==> src/rtl/phase_restore_pkg.sv <==
// Shared OS PFB definitions: default frame geometry, shift schedule step and read FSM states.
package phase_restore_pkg;

  localparam int FFT_LEN_DEF  = 8;
  localparam int DEC_RATE_DEF = 6;

  typedef enum logic {
    IDLE  = 1'b0,
    DRAIN = 1'b1
  } rd_state_t;

  // s_next = (s - (M - D)) mod M, written as an addition so nothing goes negative
  function automatic int unsigned next_shift(int unsigned s, int unsigned m, int unsigned d);
    return (s + m - ((m - d) % m)) % m;
  endfunction

endpackage

==> src/rtl/phase_restore_if.sv <==
// Sample stream bundle: compensated-order input side and natural-order output side.
interface phase_restore_if #(
  parameter int WIDTH = 16
);
  logic [WIDTH-1:0] din;
  logic             din_valid;
  logic [WIDTH-1:0] dout;
  logic             dout_valid;
  logic             dout_last;

  modport master (output din, din_valid, input dout, dout_valid, dout_last);
  modport slave  (input din, din_valid, output dout, dout_valid, dout_last);
endinterface

==> src/rtl/phase_restore_sdp_ram.sv <==
// Simple dual-port RAM: one write port, one registered read port with read enable.
// The read register resets to zero so downstream outputs start from a known value.
module sdp_ram #(
  parameter int DEPTH = 16,
  parameter int WIDTH = 16,
  parameter int AW    = $clog2(DEPTH)
) (
  input  logic             clk,
  input  logic             rst,
  input  logic             i_we,
  input  logic [AW-1:0]    i_waddr,
  input  logic [WIDTH-1:0] i_wdata,
  input  logic             i_re,
  input  logic [AW-1:0]    i_raddr,
  output logic [WIDTH-1:0] o_rdata
);

  logic [WIDTH-1:0] r_mem [DEPTH];
  logic [WIDTH-1:0] r_rdata;

  always_ff @(posedge clk) begin
    if (i_we) r_mem[i_waddr] <= i_wdata;
  end

  always_ff @(posedge clk) begin
    if (rst)       r_rdata <= '0;
    else if (i_re) r_rdata <= r_mem[i_raddr];
  end

  assign o_rdata = r_rdata;

endmodule

==> src/rtl/phase_restore.sv <==
// Undoes the OS PFB phase compensation: scatter-writes each reversed, shifted frame into a
// ping-pong RAM and drains it in natural order; output appears 2 edges after the last input.
module phase_restore
  import phase_restore_pkg::*;
#(
  parameter int FFT_LEN  = FFT_LEN_DEF,
  parameter int DEC_RATE = DEC_RATE_DEF,
  parameter int WIDTH    = 16
) (
  input logic            clk,
  input logic            rst,
  phase_restore_if.slave io
);

  localparam int LG = $clog2(FFT_LEN);
  localparam logic [LG-1:0] LAST = LG'(FFT_LEN - 1);

  logic [LG-1:0] r_n;
  logic          r_wbank;
  logic [LG-1:0] r_shift;
  logic [1:0]    r_rdy;
  rd_state_t     r_state;
  logic          r_rbank;
  logic [LG-1:0] r_raddr;
  logic          r_vld;
  logic          r_last;

  logic          w_wlast;
  logic [LG-1:0] w_woff;
  logic          w_ren;
  logic          w_pick;
  logic [1:0]    w_rdy_set;
  logic [1:0]    w_rdy_clr;
  logic [WIDTH-1:0] w_rdata;

  assign w_wlast   = io.din_valid && (r_n == LAST);
  assign w_woff    = r_shift - LG'(1) - r_n;
  assign w_ren     = (r_state == DRAIN);
  assign w_pick    = ~r_rdy[0];
  assign w_rdy_set = {w_wlast & r_wbank, w_wlast & ~r_wbank};

  // Flags clear when the drain of that bank is launched, either from IDLE or chained.
  always_comb begin
    w_rdy_clr = 2'b00;
    if (r_state == IDLE && (|r_rdy)) begin
      w_rdy_clr[w_pick] = 1'b1;
    end else if (r_state == DRAIN && r_raddr == LAST && r_rdy[~r_rbank]) begin
      w_rdy_clr[~r_rbank] = 1'b1;
    end
  end

  always_ff @(posedge clk) begin
    if (rst) begin
      r_n     <= '0;
      r_wbank <= 1'b0;
      r_shift <= '0;
      r_rdy   <= 2'b00;
      r_state <= IDLE;
      r_rbank <= 1'b0;
      r_raddr <= '0;
      r_vld   <= 1'b0;
      r_last  <= 1'b0;
    end else begin
      r_vld  <= w_ren;
      r_last <= w_ren && (r_raddr == LAST);
      r_rdy  <= (r_rdy & ~w_rdy_clr) | w_rdy_set;

      if (io.din_valid) begin
        r_n <= r_n + LG'(1);
        if (r_n == LAST) begin
          r_wbank <= ~r_wbank;
          r_shift <= LG'(next_shift(32'(r_shift), FFT_LEN, DEC_RATE));
        end
      end

      case (r_state)
        IDLE: begin
          if (|r_rdy) begin
            r_state <= DRAIN;
            r_rbank <= w_pick;
            r_raddr <= '0;
          end
        end
        DRAIN: begin
          r_raddr <= r_raddr + LG'(1);
          if (r_raddr == LAST) begin
            if (r_rdy[~r_rbank]) r_rbank <= ~r_rbank;
            else                 r_state <= IDLE;
          end
        end
        default: r_state <= IDLE;
      endcase
    end
  end

  sdp_ram #(
    .DEPTH(2 * FFT_LEN),
    .WIDTH(WIDTH)
  ) u_ram (
    .clk     (clk),
    .rst     (rst),
    .i_we    (io.din_valid),
    .i_waddr ({r_wbank, w_woff}),
    .i_wdata (io.din),
    .i_re    (w_ren),
    .i_raddr ({r_rbank, r_raddr}),
    .o_rdata (w_rdata)
  );

  assign io.dout       = w_rdata;
  assign io.dout_valid = r_vld;
  assign io.dout_last  = r_last;

endmodule

==> src/flat_wrapper.sv <==
// flat-port wrapper written by rule: the top's interface ports become plain ports
module phase_restore_flat import phase_restore_pkg::*;
#(
  parameter int FFT_LEN  = FFT_LEN_DEF,
  parameter int DEC_RATE = DEC_RATE_DEF,
  parameter int WIDTH    = 16
)
  (clk, rst, io_din, io_din_valid, io_dout, io_dout_valid, io_dout_last);
  phase_restore_if #(.WIDTH(WIDTH)) io_i ();
  input logic clk;
  input logic rst;
  input wire logic [$bits(io_i.din)-1:0] io_din;
  input wire logic [$bits(io_i.din_valid)-1:0] io_din_valid;
  output wire logic [$bits(io_i.dout)-1:0] io_dout;
  output wire logic [$bits(io_i.dout_valid)-1:0] io_dout_valid;
  output wire logic [$bits(io_i.dout_last)-1:0] io_dout_last;
  assign io_i.din = io_din;
  assign io_i.din_valid = io_din_valid;
  assign io_dout = io_i.dout;
  assign io_dout_valid = io_i.dout_valid;
  assign io_dout_last = io_i.dout_last;
  phase_restore #(.FFT_LEN(FFT_LEN), .DEC_RATE(DEC_RATE), .WIDTH(WIDTH)) u_core (.clk(clk), .rst(rst), .io(io_i));
endmodule
==> config.mk <==
export PLATFORM = asap7
export DESIGN_NAME = phase_restore_flat
export DESIGN_NICKNAME = d
export VERILOG_FILES = /design/src/rtl/phase_restore_pkg.sv /design/src/rtl/phase_restore_if.sv /design/src/rtl/phase_restore_sdp_ram.sv /design/src/rtl/phase_restore.sv /design/src/flat_wrapper.sv
export SDC_FILE = /design/constraint.sdc
export NUM_CORES = 1
export LEC_CHECK = 0
export BUFFER_PORTS_ARGS = -buffer_cell BUFx4_ASAP7_75t_R
export CORE_ASPECT_RATIO = 0.8
export CORE_MARGIN = 1
export CORE_UTILIZATION = 62
export CORNER = WC
export DETAILED_ROUTE_END_ITERATION = 12
export PLACE_DENSITY = 0.87
export SLEW_MARGIN = 10
export SYNTH_ARGS = -nofsm -noshare
export SYNTH_HDL_FRONTEND = slang
export SYNTH_HIERARCHICAL = 1
export SYNTH_MINIMUM_KEEP_SIZE = 0
export SYNTH_SLANG_ARGS = --single-unit
==> constraint.sdc <==
# times in ps, capacitances in fF
create_clock -name clk -period 695 [get_ports clk]
set_input_delay 69.5 -clock clk [delete_from_list [all_inputs] [get_ports clk]]
set_output_delay 69.5 -clock clk [all_outputs]
set_load 2 [all_outputs]
==> impl_metrics.ini, run 1 <==
[yosys]
syn_avg_cell_area_um2 = 0.129
yosys.cell_types.count = 35
synthCells = 1481
ys_ff_latch = 287
ys_seq_area_frac = 0.439
yosysTopAreaCell = DFFHQNx1
synth_comb_area_leader = simple AND/OR/NAND/NOR gates
synth_top_cell_area_share = 0.439
synth_simple_gate_area_frac = 0.231
yosys_warnings = 34
synthArstFlopShare = 0
synthFlopType = DFFHQNx1
synth-compound-area-share = 0.228
syn_nets = 1501
syn_area_um2 = 191
synth_area_leaders = DFFHQNx1 (44%), NAND2x1 (11%), AO21x1 (7.9%), NOR2x1 (7.7%), OA211x2 (7.1%)
synth_xor_area_frac = 0.00428
synth_adder_area_share = 0.00107

[die]
die_x_um = 21.6
core_um2 = 301
rows = 57
fp.dieH_um = 17.7
die_area_um2 = 382
ios = 37
initial_core_util = 0.634

[sta]
fmax_ghz = 1.73
slew_headroom = 0.261
min_period_over_period = 0.831
final_hold_viol_count = 0
drv_slew = 0
rsz0062_at_grt = no
fin_crit_ps = 578
worst-slew-pin-transition_ps = 236
finalClockSkew_ps = 10.5
finalSetupTns_ps = 0
finalSetupViolCount = 0

[pwr]
power_uw = 1070
peakVddDrop_mv = 2.29
power.density_nw_per_um2 = 5390
p_leak_uw = 2.47

[job]
drv_cap = 0

[layout]
fin_nets = 1492
area_growth_pct = 3.68
fillers = 1436
antenna_cells = 0
drive_above_1_share = 0.270

[run_status]
outcome = finished clean

[critical_path]
crit_top_cell = XNOR2x2
cpMaxStageDelayCell = DFFHQNx1
r2r-start = u_core/r_n[1]
startpoint = u_core/r_n[1]
cp.arrival_ps = 702
crit_required_ps = 820
cp_top_family = simple AND/OR/NAND/NOR gates
endpoint_kind = register
max_stage_delay_ps = 105
startpoint_type = register
crit_type = register to register
critPathBufInv = 2
cp_max_fo = 32
worstPathCellList = FAx1 -> XNOR2x2 -> XNOR2x2 -> INVx1 -> AND2x2 -> AND4x1 -> BUFx3 -> NOR2x1 -> AO21x1

[global_routing]
grt-ovfl-total = 0
grt_pass1_wl_um = 5760
grt_pass1_vias = 11200
track_usage = 0.117
grt_max_degree = 63

[clock_tree]
cts.sinks = 287
clockRootBuffer = BUFx4
clock_path_buffers = 3
htreeDepth = 2
clk_latency_ps = 137
cts_buffers = 34
post-cts-setup-buffers = 0
path_clk_slew_ps = 24
cts_tree = built

[drt]
routed_wl_um = 3710
num_vias = 12500
drt-pass1-iter-count = 4
drt-vias-per-instance = 7.75
first_iter_violations = 326
drc_errors = 0
ant_nets = 0
wl_per_cell_um = 2.30

[placement]
dp_hpwl_um = 2370
place.gp.congestion = 0.580
portBuffers = 36

[min_path]
min_from = io_din_valid
hp-class = input pin to register
## timing repair
item,4_1_cts,5_1_grt
endpoints found under the hold margin,169,0
gates resized for setup,0,0
hold buffers,17,0
## synthesized netlist by cell type (3+ instances only)
| library cell | count |
|---|---|
| XNOR2x2 | 4 |
| BUFx2 | 90 |
| AND3x2 | 3 |
| NOR2x1 | 168 |
| BUFx12f | 9 |
| INVx2 | 3 |
| OAI21x1 | 7 |
| AND3x1 | 7 |
| BUFx3 | 19 |
| NAND2x1 | 247 |
| OA211x2 | 116 |
| OR3x1 | 10 |
| AOI21x1 | 18 |
| AO21x1 | 172 |
| AND2x2 | 12 |
| AND4x1 | 4 |
| DFFHQNx1 | 287 |
| BUFx4f | 4 |
| BUFx6f | 8 |
| INVx1 | 133 |
| OR2x2 | 8 |
| OA21x2 | 97 |
| OR4x1 | 32 |
| AO33x2 | 12 |
## flip-flops by register name (all words and copies together) (netlist names)
register,cells
u_core/r_rbank,1
u_core/u_ram/r_mem,256
u_core/r_shift,2
u_core/r_n,3
u_core/r_wbank,1
u_core/r_state,1
u_core/r_raddr,3
u_core/r_rdy,2
u_core/u_ram/o_rdata,16
u_core/io.dout_valid,1
u_core/io.dout_last,1
## tightest hold or removal path, cell delays in order
cell     delay [ps]
BUFx4            43
INVx2            18
OAI21x1          13
AND3x1           24
## power by group
part / switching [uW] / internal [uW]
registers: 58.6 / 522
logic: 70.2 / 115
clock network: 131 / 166
total: 260 / 803
## routing by layer
metal | global-route usage | wire length, um
M5 | 0.0237 | 87
M6 | 0 | 5
M2 | 0.293 | 1420
M4 | 0.0251 | 430
M7 | 0 | 0
M3 | 0.229 | 1760
## worst paths after layout
path                                end  slack (ps)  cells past startpoint
min                       u_core/r_n[1]          12                      4
max reg2reg  u_core/u_ram/r_mem[11][11]         117                      9
max          u_core/u_ram/r_mem[11][11]         117                      9
min reg2reg   u_core/u_ram/r_mem[12][2]          98                      2
## cell families (layout without fill, tap and decap cells)
kind of cell             count (synthesis)  after routing
XOR/XNOR                                 5              5
buffers and inverters                  268            282
AO/OA/AOI/OAI                          424            424
AND/OR/NAND/NOR                        495            495
flip-flops                             287            287
other                                    1              1
adder cells (fa/ha/maj)                  1              1
## area by class of cell
type,instances,area [um^2],share of cell area
Tie cell,1,0.0437,0.000221
Multi-Input combinational cell,925,88.5,0.448
Timing Repair Buffer,85,7.67,0.0388
Clock buffer,59,8.19,0.0415
Tap cell,114,3.32,0.0168
Inverter,138,6.21,0.0314
Sequential cell,287,83.7,0.423
## cells in the final DEF, fill, tap and decap left out, types with 6 or more instances in the layout
| cell type | instances |
|---|---|
| BUFx2 | 51 |
| NAND2x1 | 247 |
| OA21x2 | 97 |
| DFFHQNx1 | 287 |
| OA211x2 | 116 |
| OR3x1 | 10 |
| BUFx4f | 8 |
| AND3x1 | 7 |
| NOR2x1 | 168 |
| AO33x2 | 12 |
| AOI21x1 | 18 |
| OR2x2 | 8 |
| INVx1 | 132 |
| BUFx4 | 41 |
| BUFx3 | 6 |
| BUFx8 | 32 |
| AO21x1 | 172 |
| AND2x2 | 12 |
| OAI21x1 | 7 |
| OR4x1 | 32 |
## stage by stage
step	hold WS, ps	setup WS (ps)	utilization	instance area, um^2	std cells
2_1_floorplan	82.2	161	-	191	1481
3_5_place_dp	97.1	135	0.626	188	1533
4_1_cts	6.57	126	0.657	198	1609
5_1_grt	1.35	101	0.657	198	1609
3_3_place_gp	97.3	145	0.626	188	1533
6_report	12.2	117	0.657	198	1609
(Power assumes the default switching activity.)
==> inputs of run 2 (changes only) <==
--- a/config.mk
+++ b/config.mk
@@ -8,10 +8,10 @@
 export BUFFER_PORTS_ARGS = -buffer_cell BUFx4_ASAP7_75t_R
 export CORE_ASPECT_RATIO = 0.8
 export CORE_MARGIN = 1
-export CORE_UTILIZATION = 62
+export CORE_UTILIZATION = 56
 export CORNER = WC
 export DETAILED_ROUTE_END_ITERATION = 12
-export PLACE_DENSITY = 0.87
+export PLACE_DENSITY = 0.84
 export SLEW_MARGIN = 10
 export SYNTH_ARGS = -nofsm -noshare
 export SYNTH_HDL_FRONTEND = slang
==> constraint.sdc (replaced) <==
# times in ps, capacitances in fF
create_clock -name clk -period 500 [get_ports clk]
set_input_delay 50 -clock clk [delete_from_list [all_inputs] [get_ports clk]]
set_output_delay 50 -clock clk [all_outputs]
set_load 2 [all_outputs]
==> run 2 against run 1 <==
Net effect:
- non-clock buffer count is 54 higher
- via count is 2.5% higher
- combinational power is 42% higher
- register-to-register slack worse by 120 ps
- final cell count is 4.0% higher
- clock power is 50% higher
- count of clock-buffer cells in the layout is 3 higher
- routed wire length is 5.6% higher
- first-iteration DRC count is 16% higher
- critical path type unchanged
- critical endpoint is now u_core/u_ram/r_mem[11][4]
==> impl_metrics.ini, run 2 (synthesis gave the netlist of run 1 again) <==
[global_routing]
track_usage = 0.110
grt_use_m2 = 0.276
grt-ovfl-total = 0
grt_pass1_wl_um = 5920
grtUsagem3 = 0.218
grt_pass1_vias = 11300
busiest_layer = M2
grt_max_degree = 36
grt_use_m4 = 0.0233

[critical_path]
max_stage_delay_ps = 82
worstPathCellList = INVx2 -> FAx1 -> XNOR2x2 -> XNOR2x2 -> INVx2 -> AND2x4 -> AND4x2 -> BUFx6f -> NOR2x1 -> AO21x1
crit_type = register to register
startpoint_type = register
cp_max_fo = 10
endpoint_kind = register
cpMaxStageDelayCell = DFFHQNx1
cp.arrival_ps = 625
crit_required_ps = 626

[job]
drv_cap = 0

[die]
fp.dieH_um = 18.5
ios = 37
rows = 60
core_um2 = 333
die_area_um2 = 419
die_x_um = 22.6
initial_core_util = 0.572

[drt]
drt-vias-per-instance = 7.63
drc_errors = 0
num_vias = 12800
drt-pass1-iter-count = 4
first_iter_violations = 377
ant_nets = 0
routed_wl_um = 3910
wl_per_cell_um = 2.34

[pwr]
clockPowerShare = 0.295
power_switching_uw = 370
peakVddDrop_mv = 3.35
p_int_uw = 1150
switching_share = 0.244
sequentialPowerShare = 0.532
p_leak_uw = 2.70
power_uw = 1520
power.density_nw_per_um2 = 7410
p_comb_frac = 0.174

[placement]
placed_area_um2 = 193
place.gp.congestion = 0.571
dp_hpwl_um = 2480
portBuffers = 36

[sta]
finalSetupViolCount = 0
fin_crit_ps = 499
rsz0062_at_grt = yes
finalSetupTns_ps = 0
fmax_ghz = 2.00
final_hold_viol_count = 0
drv_slew = 0
finalClockSkew_ps = 13.8
min_period_over_period = 0.998
worst-slew-pin-transition_ps = 217
slew_headroom = 0.323

[clock_tree]
post-cts-setup-buffers = 0
htreeDepth = 2
cts_buffers = 35
cts.sinks = 287
path_clk_slew_ps = 24
clk_latency_ps = 141
clockRootBuffer = BUFx4
clock_path_buffers = 3
cts_tree = built

[run_status]
outcome = finished clean

[layout]
largest_reg_flops = 256
fin_area_um2 = 205
area_growth_pct = 7.59
final_util = 0.615
regArea_um2 = 83.7
multi_input_area_um2 = 88.6
antenna_cells = 0
layout_commonest_cell = DFFHQNx1
layout_common_cells = DFFHQNx1 (287), NAND2x1 (247), AO21x1 (172)
top_register = u_core/u_ram/r_mem
fillers = 1639
fin_nets = 1547
drive_above_1_share = 0.301

[min_path]
hp-class = input pin to register
## run 2: metal layers
metal | vias to the layer above | wire, um
M1 | 4963 | -
M2 | 6946 | 1510
M3 | 784 | 1850
M4 | 81 | 472
M5 | 0 | 72
M6 | 0 | 0
M7 | - | 0
## run 2: critical path, delay by kind of cell (launching register included)
kind	cells	cell delay [ps]
xor gates and xnor gates	2	117
adders and majority gates	1	40
AOI/OAI and AO/OA	1	36
DFF	1	82
and+or+nand+nor	3	122
buffers and inverters	3	86
## run 2: power groups by stage
stage / logic [uW] / registers, uW / clock network [uW]
floorplan: 234 / 817 / 0
global placement: 252 / 823 / 0
detailed placement: 256 / 824 / 0
CTS: 261 / 807 / 448
global route: 276 / 813 / 468
finish: 264 / 807 / 448
## run 2: area by class of cell
class                           instances  area share
Clock buffer                           62      0.0436
Clock inverter                          2    0.000711
Inverter                              138      0.0304
Multi-Input combinational cell        925       0.432
Sequential cell                       287       0.408
Tap cell                              120      0.0171
Tie cell                                1    0.000213
Timing Repair Buffer                  139      0.0680
## run 2: timing repair
item | CTS | global route
hold endpoints to repair | 261 | 47
hold buffers | 24 | 8
gates resized for setup | 0 | 7
setup endpoints to repair | 0 | 24
## run 2: path summary, 6_finish.rpt
kind	from	end	slack [ps]	cells past startpoint
worst min-delay path	io_din[10]	u_core/u_ram/r_mem[14][10]	9	3
worst min register to register	u_core/u_ram/r_mem[4][3]	u_core/u_ram/r_mem[4][3]	98	2
worst max-delay path	u_core/r_shift[1]	u_core/u_ram/r_mem[11][4]	1	10
worst max register to register	u_core/r_shift[1]	u_core/u_ram/r_mem[11][4]	1	10
## run 2: per-stage QoR
stage / worst slack (ps) / instances / hold WS [ps]
6_report: 0.989 / 1674 / 8.91
5_1_grt: -10.3 / 1674 / 0.143
4_1_cts: 6.22 / 1663 / 1.30
3_5_place_dp: 14.1 / 1575 / 96.8
3_3_place_gp: 20.8 / 1575 / 97.3
2_1_floorplan: -10.3 / 1481 / 62.7
==> inputs of run 3 (changes only) <==
--- a/config.mk
+++ b/config.mk
@@ -6,10 +6,12 @@
 export NUM_CORES = 1
 export LEC_CHECK = 0
 export BUFFER_PORTS_ARGS = -buffer_cell BUFx4_ASAP7_75t_R
+export CAP_MARGIN = 15
 export CORE_ASPECT_RATIO = 0.8
 export CORE_MARGIN = 1
 export CORE_UTILIZATION = 56
 export CORNER = WC
+export CTS_BUF_LIST = BUFx4_ASAP7_75t_R BUFx8_ASAP7_75t_R BUFx16f_ASAP7_75t_R
 export DETAILED_ROUTE_END_ITERATION = 12
 export PLACE_DENSITY = 0.84
 export SLEW_MARGIN = 10
==> run 3 against run 2 <==
Net effect:
- the run now ends with setup timing unresolved
- routed wire length shrank 0.49%
- sequential power about the same
- count of clock-buffer cells in the layout is 3 lower
- clock power up 2%
==> impl_metrics.ini, run 3 (synthesis gave the netlist of run 1 again) <==
[run_status]
outcome = complete, but fails checks
violations = setup timing

[global_routing]
grt_pass1_vias = 11300
track_usage = 0.110
grt-ovfl-total = 0
grt_pass1_wl_um = 5910
grt_max_degree = 36

[drt]
wl_m2_um = 1520
wl_per_cell_um = 2.33
drt-vias-per-instance = 7.62
drc_errors = 0
routed_wl_um = 3890
first_iter_violations = 349
routed.top_layer = M5
num_vias = 12700
wl_m4_um = 463
ant_nets = 0
wl_m3_um = 1840
drt-pass1-iter-count = 4

[placement]
portBuffers = 36
place.gp.congestion = 0.571
dp_hpwl_um = 2480

[die]
die_area_um2 = 419
core_um2 = 333
die_x_um = 22.6
fp.dieH_um = 18.5
initial_core_util = 0.572
ios = 37
rows = 60

[critical_path]
crit_required_ps = 618
cp_max_fo = 14
cp.arrival_ps = 619
cpMaxStageDelayCell = DFFHQNx1
crit_type = register to register
r2r_end = u_core/u_ram/r_mem[0][15]
max_stage_delay_ps = 82
startpoint_type = register
worstPathCellList = INVx2 -> FAx1 -> XNOR2x2 -> XNOR2x2 -> BUFx2 -> OR3x2 -> BUFx6f -> NAND2x1 -> OA21x2
r2r_slack_ps = -1
endpoint_kind = register
crit_top_cell = XNOR2x2
r2r-start = u_core/r_shift[1]
reg2reg_depth = 9

[clock_tree]
clk_latency_ps = 141
cts.sinks = 287
htreeDepth = 2
clockRootBuffer = BUFx4
clock_path_buffers = 3
cts_tree = built
cts_buffers = 35
path_clk_slew_ps = 24

[layout]
layout_common_cells = DFFHQNx1 (287), NAND2x1 (247), AO21x1 (172)
multi_input_area_um2 = 88.6
fillers = 1637
layout_commonest_cell = DFFHQNx1
top_register = u_core/u_ram/r_mem
fin_nets = 1545
antenna_cells = 0
largest_reg_flops = 256
area_growth_pct = 7.70
regArea_um2 = 83.7
drive_above_1_share = 0.300

[job]
drv_cap = 0

[sta]
drv_slew = 0
min_period_over_period = 1.00
worst-slew-pin-transition_ps = 228
finalSetupTns_ps = -2.75
finalSetupViolCount = 5
setup_ws_ps = -1.31
rsz0062_at_grt = yes
whs_ps = 9.07
slew_headroom = 0.287
finalClockSkew_ps = 14.5
final_hold_viol_count = 0
fin_crit_ps = 501
fmax_ghz = 1.99

[min_path]
min_from = io_din[4]
hp-class = input pin to register
hold_depth = 3
min_to = u_core/u_ram/r_mem[6][4]

[pwr]
peakVddDrop_mv = 3.69
p_leak_uw = 2.71
power.density_nw_per_um2 = 7450
power_uw = 1530
==> run 3: repair_timing <==
| item | in CTS | in global routing |
|---|---|---|
| hold buffers | 22 | 8 |
| gates resized for setup | 0 | 7 |
| setup endpoints to repair | 0 | 30 |
| setup buffers | 0 | 0 |
| hold endpoints to repair | 261 | 56 |
==> run 3: routing by layer <==
| layer | vias to the layer above | track usage |
|---|---|---|
| M4 | 78 | 0.0228 |
| M7 | - | 0 |
| M2 | 6893 | 0.276 |
| M5 | 0 | 0.0194 |
| M6 | 0 | 0 |
| M3 | 805 | 0.218 |
| M1 | 4959 | - |
==> run 3: power breakdown <==
group / switching (uW) / internal [uW] / leakage, uW / total, uW
clock: 188 / 270 / 0.171 / 459
sequential: 80.9 / 726 / 0.907 / 808
combinational: 98.7 / 163 / 1.63 / 263
total: 368 / 1160 / 2.71 / 1530
==> run 3: through the flow <==
stage | util | cell area, um^2 | std cells | setup WS [ps]
6_report | 0.616 | 205 | 1672 | -1.31
5_1_grt | 0.616 | 205 | 1672 | -10.8
3_5_place_dp | 0.580 | 193 | 1575 | 14.1
2_1_floorplan | - | 191 | 1481 | -10.3
3_3_place_gp | 0.580 | 193 | 1575 | 20.8
4_1_cts | 0.613 | 204 | 1661 | 5.41
==> run 3: layout make-up <==
class / count / share of cell area
Tie cell: 1 / 0.000213
Tap cell: 120 / 0.0170
Clock buffer: 59 / 0.0442
Sequential cell: 287 / 0.408
Inverter: 138 / 0.0303
Multi-Input combinational cell: 925 / 0.432
Timing Repair Buffer: 137 / 0.0674
Clock inverter: 5 / 0.00156
==> run 3: worst max path at each step <==
stage,from,to,depth (start not counted)
2_1_floorplan,u_core/r_n[1],u_core/u_ram/r_mem[6][10],8
3_3_place_gp,u_core/r_shift[1],u_core/u_ram/r_mem[8][5],9
3_5_place_dp,u_core/r_shift[1],u_core/u_ram/r_mem[8][1],9
4_1_cts,u_core/r_shift[1],u_core/u_ram/r_mem[11][3],10
5_1_grt,u_core/r_shift[1],u_core/u_ram/r_mem[11][4],10
6_report,u_core/r_shift[1],u_core/u_ram/r_mem[0][15],9
==> run 3: critical path, delay by kind of cell (launching register included) <==
family	cells	cell delay [ps]
adders and majority gates	1	41
buffers and inverters	3	106
DFF	1	82
AOI/OAI and AO/OA	1	34
and+or+nand+nor	2	93
xor gates and xnor gates	2	118
